===== config.mk =====
export PLATFORM = asap7
export DESIGN_NAME = instr_fetch_stage
export DESIGN_NICKNAME = d
export VERILOG_FILES = /design/src/rtl/isa_pkg.sv /design/src/rtl/pc_reg.sv /design/src/rtl/instr_fetch_stage.sv
export SDC_FILE = /design/constraint.sdc
export NUM_CORES = 1
export LEC_CHECK = 0
export ABC_AREA = 1
export BUFFER_PORTS_ARGS = -buffer_cell BUFx2_ASAP7_75t_R
export CAP_MARGIN = 20
export CORE_MARGIN = 1.2
export CORE_UTILIZATION = 55
export CORNER = BC
export DETAILED_ROUTE_END_ITERATION = 10
export PLACE_DENSITY_LB_ADDON = 0.05
export RECOVER_POWER = 50
export SLEW_MARGIN = 10
export SYNTH_ARGS = -nofsm -noshare
export SYNTH_HDL_FRONTEND = slang
export SYNTH_SLANG_ARGS = --single-unit

===== constraint.sdc =====
# times in ps, capacitances in fF
create_clock -name clka -period 570 [get_ports clka]
set_clock_uncertainty 5 [all_clocks]
set_input_delay 28.5 -clock clka [delete_from_list [all_inputs] [get_ports clka]]
set_output_delay 28.5 -clock clka [all_outputs]
set_load 1 [all_outputs]

===== src/rtl/isa_pkg.sv =====
// Shared ISA constants for fetch, decode and execute.
// Word widths, memory size, bubble word and instruction field positions.
package isa_pkg;

    localparam int ISA_WIDTH = 32;
    localparam int ISA_MEM_SIZE = 128;
    localparam int ISA_RESET_PC = 0;
    localparam logic [31:0] ISA_NOP_WORD = 32'h0000_0000;

    localparam int OPC_HI = 31;
    localparam int OPC_LO = 26;
    localparam int RS_HI = 25;
    localparam int RS_LO = 21;
    localparam int RT_HI = 20;
    localparam int RT_LO = 16;
    localparam int IMM_HI = 15;
    localparam int IMM_LO = 0;

endpackage


===== src/rtl/pc_reg.sv =====
// Program counter with next-PC mux and instruction memory range check.
// Ports: clka/rsta, redirect_i + redirect_pc_i, hold_i -> pc_o, in_range_o.
module pc_reg
    import isa_pkg::*;
#(
    parameter int WIDTH = ISA_WIDTH,
    parameter int MEM_SIZE = ISA_MEM_SIZE,
    parameter logic [WIDTH-1:0] RESET_PC = WIDTH'(ISA_RESET_PC)
) (
    input  logic             clka,
    input  logic             rsta,
    input  logic             redirect_i,
    input  logic [WIDTH-1:0] redirect_pc_i,
    input  logic             hold_i,
    output logic [WIDTH-1:0] pc_o,
    output logic             in_range_o
);

    logic [WIDTH-1:0] pc_q;
    logic [WIDTH-1:0] pc_d;

    // redirect_i arrives already qualified against a held fault
    always_comb begin
        pc_d = pc_q;
        if (redirect_i) begin
            pc_d = redirect_pc_i;
        end else if (!hold_i) begin
            pc_d = pc_q + WIDTH'(1);
        end
    end

    always_ff @(posedge clka) begin
        if (rsta) begin
            pc_q <= RESET_PC;
        end else begin
            pc_q <= pc_d;
        end
    end

    assign pc_o = pc_q;
    assign in_range_o = (pc_q < WIDTH'(MEM_SIZE));

endmodule


===== src/rtl/instr_fetch_stage.sv =====
// Fetch stage: PC, instruction memory address, IF/ID register, fault flag.
// Ports: clka/rsta, stall_i, redirect_i/redirect_pc_i, imem_*, ifid_*, fault_o.
module instr_fetch_stage
    import isa_pkg::*;
#(
    parameter int WIDTH = ISA_WIDTH,
    parameter int MEM_SIZE = ISA_MEM_SIZE,
    parameter logic [WIDTH-1:0] RESET_PC = WIDTH'(ISA_RESET_PC),
    parameter logic [WIDTH-1:0] NOP_WORD = WIDTH'(ISA_NOP_WORD)
) (
    input  logic             clka,
    input  logic             rsta,
    input  logic             stall_i,
    input  logic             redirect_i,
    input  logic [WIDTH-1:0] redirect_pc_i,
    output logic [WIDTH-1:0] imem_addr_o,
    input  logic [WIDTH-1:0] imem_data_i,
    output logic [WIDTH-1:0] ifid_instr_o,
    output logic [WIDTH-1:0] ifid_pc_o,
    output logic [WIDTH-1:0] ifid_pc_plus1_o,
    output logic             ifid_valid_o,
    output logic             fault_o
);

    logic [WIDTH-1:0] pc;
    logic             in_range;
    logic             redir_en;
    logic             pc_hold;

    logic [WIDTH-1:0] instr_q, instr_d;
    logic [WIDTH-1:0] ipc_q, ipc_d;
    logic [WIDTH-1:0] ipc1_q, ipc1_d;
    logic             valid_q, valid_d;
    logic             fault_q, fault_d;

    // a held fault freezes the PC and swallows redirects
    assign redir_en = redirect_i & ~fault_q;
    assign pc_hold = fault_q | ~in_range | stall_i;

    pc_reg #(
        .WIDTH(WIDTH),
        .MEM_SIZE(MEM_SIZE),
        .RESET_PC(RESET_PC)
    ) u_pc_reg (
        .clka(clka),
        .rsta(rsta),
        .redirect_i(redir_en),
        .redirect_pc_i(redirect_pc_i),
        .hold_i(pc_hold),
        .pc_o(pc),
        .in_range_o(in_range)
    );

    always_comb begin
        instr_d = instr_q;
        ipc_d = ipc_q;
        ipc1_d = ipc1_q;
        valid_d = valid_q;
        fault_d = fault_q;
        if (fault_q) begin
            valid_d = 1'b0;
        end else if (redirect_i) begin
            instr_d = NOP_WORD;
            valid_d = 1'b0;
        end else if (!in_range) begin
            fault_d = 1'b1;
            instr_d = NOP_WORD;
            valid_d = 1'b0;
        end else if (!stall_i) begin
            instr_d = imem_data_i;
            ipc_d = pc;
            ipc1_d = pc + WIDTH'(1);
            valid_d = 1'b1;
        end
    end

    always_ff @(posedge clka) begin
        if (rsta) begin
            instr_q <= NOP_WORD;
            ipc_q <= '0;
            ipc1_q <= '0;
            valid_q <= 1'b0;
            fault_q <= 1'b0;
        end else begin
            instr_q <= instr_d;
            ipc_q <= ipc_d;
            ipc1_q <= ipc1_d;
            valid_q <= valid_d;
            fault_q <= fault_d;
        end
    end

    assign imem_addr_o = pc;
    assign ifid_instr_o = instr_q;
    assign ifid_pc_o = ipc_q;
    assign ifid_pc_plus1_o = ipc1_q;
    assign ifid_valid_o = valid_q;
    assign fault_o = fault_q;

endmodule


Yosys cells after proc, flatten, opt, wreduce, memory -nomap -nowiden
Cells that the tools add are included.
- register bits: 130
- input port bits: 68
- word-level logic and storage cells: 28
- $add $sub $neg: 1
- magnitude comparators: 1
- equality and inequality tests: 2
- muxes and demuxes: 8
- bitwise logic cells: 7
- reduce and logical (&&, ||, !) cells: 3
- operators with widths (operator ; number):
    2-to-1 mux 32 bit ; 5
    adder 32 x 1 -> 32 bit (second input constant) ; 1
    < comparator 32 x 8 -> 1 bit (second input constant) ; 1
    inverter 1 bit ; 4
    AND reduction 4 bit ; 1
    OR reduction 4 bit ; 1
    2-to-1 mux 1 bit ; 3
    != test 3 bit (second input constant) ; 1
    != test 2 bit (second input constant) ; 1
    bitwise OR 1 bit ; 2
    AND reduction 2 bit ; 1
    bitwise AND 1 bit ; 1

Longest topological paths before layout
- depth in word-level cells: 6
- mapped depth: 10
- gate-level depth less buffers: 9

Cells and area by module
Synthesis repeated with hierarchy kept, for this count alone.
- cells, all modules: 996
- area, all modules: 118.273 um^2
- modules (own cells, without submodules) (module ; instances ; cells each ; area an instance (um^2) ; seq. area each (um^2)):
    instr_fetch_stage ; 1 ; 656 ; 79.461 ; 28.577
    pc_reg ; 1 ; 340 ; 38.812 ; 9.331

Worst setup path before layout
Ideal clock, no wire load.
- path kind: register to register
- start: register u_pc_reg.pc_q[31], in the netlist u_pc_reg.pc_o[31]
- end: register ipc_q[24], in the netlist ifid_pc_o[24]
- data arrival time: 188.1 ps
- required time: 549.9 ps
- setup slack: 361.8 ps
- stages on the path, launching flop included: 11
- path buffers: 2
- clock period less this slack: 208.2 ps
- cells stage by stage: DFFHQNx1 > NAND2x1 > NOR2x1 > NAND2x1 > NOR2x1 > NAND3x1 > NOR2x2 > NAND2x2 > BUFx6f > BUFx6f > AND3x4
- cells in the longest elaborated chain, start to end: 2
- ends and longest elaborated chain (what ; RTL line ; source):
    start, declared ; pc_reg.sv:19 ; logic [WIDTH-1:0] pc_q;
    start signal, assigned ; pc_reg.sv:36 ; pc_q <= pc_d;
    < comparator 32 x 8 -> 1 bit ; pc_reg.sv:41 ; assign in_range_o = (pc_q < WIDTH'(MEM_SIZE));
    AND reduction 4 bit (no source line) ; - ;
    end signal, assigned ; instr_fetch_stage.sv:86 ; ipc_q <= ipc_d;
    end, declared ; instr_fetch_stage.sv:31 ; logic [WIDTH-1:0] ipc_q, ipc_d;
Every way passes these cells.
A chain may end at the register's enable or synchronous reset.

Worst setup path after layout
- start: register u_pc_reg.pc_q[14], in the netlist u_pc_reg.pc_o[14]
- end: register instr_q[12], in the netlist ifid_instr_o[12]
- cells in the longest elaborated chain, start to end: 3
- elaborated cells on any way between the ends: 5
- ends and longest elaborated chain (what ; RTL line ; source):
    < comparator 32 x 8 -> 1 bit * ; pc_reg.sv:41 ;
    != test 3 bit (no source line) or 2-to-1 mux 32 bit (tied branches) ; - ;
    AND reduction 2 bit (no source line) or 2-to-1 mux 32 bit (tied branches) ; - ;
    end signal, assigned ; instr_fetch_stage.sv:85 ; instr_q <= instr_d;
    end, declared ; instr_fetch_stage.sv:30 ; logic [WIDTH-1:0] instr_q, instr_d;
Every way passes the cells marked *; elsewhere a longest branch is shown, timed or not.

==> flow_summary.json <==
{
  "status": "complete, no violations",
  "avgSynthCellArea_um2": 0.126,
  "maxCapViolations": 0,
  "hp-class": "input pin to register",
  "slowest_stage": "OAI21x1",
  "globalRouteOverflowTotal": 0,
  "clk_pin_slew_worst_paths_ps": 11,
  "core_um2": 156,
  "clock_tree.root_cell": "BUFx4",
  "p_clk_frac": 0.418,
  "numCtsBuffers": 17,
  "grt_max_degree": 50,
  "syn_inst": 701,
  "worstPathCellList": "NAND2x1, NOR2x1, NAND2x1, NOR2x1, NAND2x2, OAI21x1, BUFx12f, BUFx3, AOI21x1, BUFx2, NOR2x1",
  "start_kind": "register",
  "crit_path_frequent_cell": "NOR2x1",
  "grt_pass1_vias": 6549,
  "maxSlewViolCount": 0,
  "synth-seq-cells": 130,
  "p_per_area_nw_per_um2": 7600,
  "endpoint_kind": "register",
  "syn_nets": 769,
  "synth_area_um2": 88.0,
  "hp-start": "redirect_pc_i[19]",
  "relSlewSlack": 0.400,
  "cp.arrival_ps": 351,
  "fin_crit_sh": 0.523,
  "grt_usage": 0.104,
  "antennaDiodeCount": 0,
  "finalHoldViolCount": 0,
  "drc": 0,
  "max_freq_ghz": 3.35,
  "critPathMaxStageDelay_ps": 50,
  "p_sw_uw": 230,
  "rr_startpoint": "u_pc_reg.pc_o[14]",
  "ys_seq_area_frac": 0.431,
  "hold_depth": 5,
  "die_y_um": 15.0,
  "grt_pass1_wl_mm": 3.09,
  "num-nets-final": 1073,
  "clk_latency_ps": 61,
  "worstMarginPinSlew_ps": 192,
  "period_needed_ps": 298,
  "die_area_um2": 226,
  "cts_max_level": 4,
  "r2r_setup_slack_ps": 272,
  "drt-initial-drc-count": 86,
  "utilization": 0.746,
  "wl_mm": 1.92,
  "grt_setup_unrepaired": "false",
  "worstPathMaxFanout": 22,
  "place_hpwl_mm": 1.36,
  "chipWidth_um": 15.0,
  "finalWeightedCongestion": 0.540,
  "mostFrequentLayoutCell": "BUFx2",
  "p_leak_uw": 0.0723,
  "combPwrFrac": 0.166,
  "area.growth.synth_to_final_pct": 32.5,
  "cp.required_ps": 623,
  "design_area_um2": 117,
  "intPower_uw": 655,
  "r2r-end": "ifid_instr_o[12]",
  "cts_tree": "built",
  "setup_viol": 0,
  "hold-path-endpoint": "u_pc_reg.pc_o[19]",
  "nFillCells": 785,
  "dr.pass1.iters": 4,
  "ir_drop_mv": 2.32,
  "yosys_warnings": 1,
  "vias": 6749,
  "swShare": 0.260,
  "post_route_cells_drive_above_1_share": 0.383,
  "row_count": 46,
  "portBuffers": 197,
  "viasPerCell": 6.09,
  "synth_cell_types": 23,
  "tns_ps": 0,
  "cts_resized": 0,
  "clk_path_buf_depth": 2,
  "r2r_cells": 11,
  "cts.sinks": 130,
  "postCtsSetupBuffers": 0,
  "wl_per_cell_um": 1.73,
  "critPathKind": "register to register",
  "layout_common_cells": "BUFx2 (327), INVx1 (137), DFFHQNx1 (130), NAND2x1 (114), AOI21x1 (80)",
  "io_pins": 198,
  "place_area_um2": 102,
  "drtAntennaViolNets": 0,
  "pwr-share-seq": 0.416,
  "start_util": 0.563
}
-- layout make-up --
type	count	area (um^2)	share of cell area
inverter	139	6.12	0.0525
tap	92	2.68	0.0230
sequential	130	37.9	0.325
timing repair buffer	330	24.6	0.211
multi-input combinational	387	40.2	0.344
clock inverter	6	0.510	0.00438
clock buffer	25	4.64	0.0398
-- flip-flops by register name, summed over array words and instances, names as in the netlist --
register / cells
fault_o: 1
ifid_pc_o: 32
ifid_valid_o: 1
ifid_instr_o: 32
ifid_pc_plus1_o: 32
u_pc_reg.pc_o: 32
-- through the flow --
stage / hold slack (ps) / worst slack [ps] / instances / power, uW
6_report: 2.46 / 272 / 1109 / 886
5_1_grt: 0.0649 / 257 / 1109 / 907
4_1_cts: 0.353 / 246 / 1106 / 889
3_5_place_dp: 36.4 / 230 / 950 / 502
3_3_place_gp: 36.2 / 235 / 948 / 499
2_1_floorplan: 26.3 / 362 / 701 / 472
-- power by group through the flow --
| stage | logic, uW | registers (uW) | clock network, uW |
|---|---|---|---|
| floorplan | 95.6 | 376 | 0 |
| global placement | 121 | 378 | 0 |
| detailed placement | 124 | 378 | 0 |
| CTS | 147 | 368 | 374 |
| global route | 154 | 369 | 384 |
| finish | 147 | 368 | 370 |
-- critical path, delay by kind of cell, from the launching register on --
family / cells / cell delay [ps]
and+or+nand+nor: 6 / 86
DFF: 1 / 44
AOI/OAI and AO/OA: 2 / 65
buffers and inverters: 3 / 84
-- repair_timing --
item / in CTS / in global routing
hold buffers: 125 / 2
endpoints found under the hold margin: 59 / 2
setup endpoints to repair: 0 / 0
-- synth_stat cells --
cell	number	area, um^2
INVx1	137	5.99
DFFHQNx1	130	37.9
NAND2x1	114	9.97
AOI21x1	80	9.33
AND3x1	50	4.37
NOR2x1	39	3.41
BUFx2	34	2.48
AO21x1	28	2.45
OAI21x1	20	2.33
NAND3x1	16	2.57
OR4x1	11	1.12
AND3x4	10	2.04
BUFx6f	6	0.875
XOR2x2	6	0.962
BUFx3	5	0.437
AND2x2	4	0.350
NAND2x2	3	0.437
NOR2x2	3	0.437
AND4x1	1	0.102
INVx2	1	0.0583
INVx3	1	0.0729
NOR3x1	1	0.160
OA21x2	1	0.102
-- cell families (layout without fill, tap and decap cells) --
family,count (synthesis),after routing,share of synthesized area
buf+inv,184,500,0.113
flops,130,130,0.431
xor+xnor,6,6,0.0109
compound gates,129,129,0.162
simple gates,252,252,0.284
-- per-layer routing --
layer  up-vias  routed length (um)  global-route usage
M1        2767                   -                   -
M4         115                 188              0.0437
M6           0                   0                   0
M7           -                   0                   0
M5           0                  79              0.0323
M2        3473                 707               0.220
M3         394                 944               0.213
-- worst max-delay path by stage --
stage,start,end
final,u_pc_reg.pc_o[14],ifid_instr_o[12]
after global routing,u_pc_reg.pc_o[14],ifid_instr_o[12]
after detailed placement,redirect_i,ifid_instr_o[9]
after global placement,redirect_i,u_pc_reg.pc_o[19]
after CTS,u_pc_reg.pc_o[19],ifid_instr_o[6]
after floorplan,u_pc_reg.pc_o[31],ifid_pc_o[24]
No activity file was read; power rests on OpenSTA's default activity.
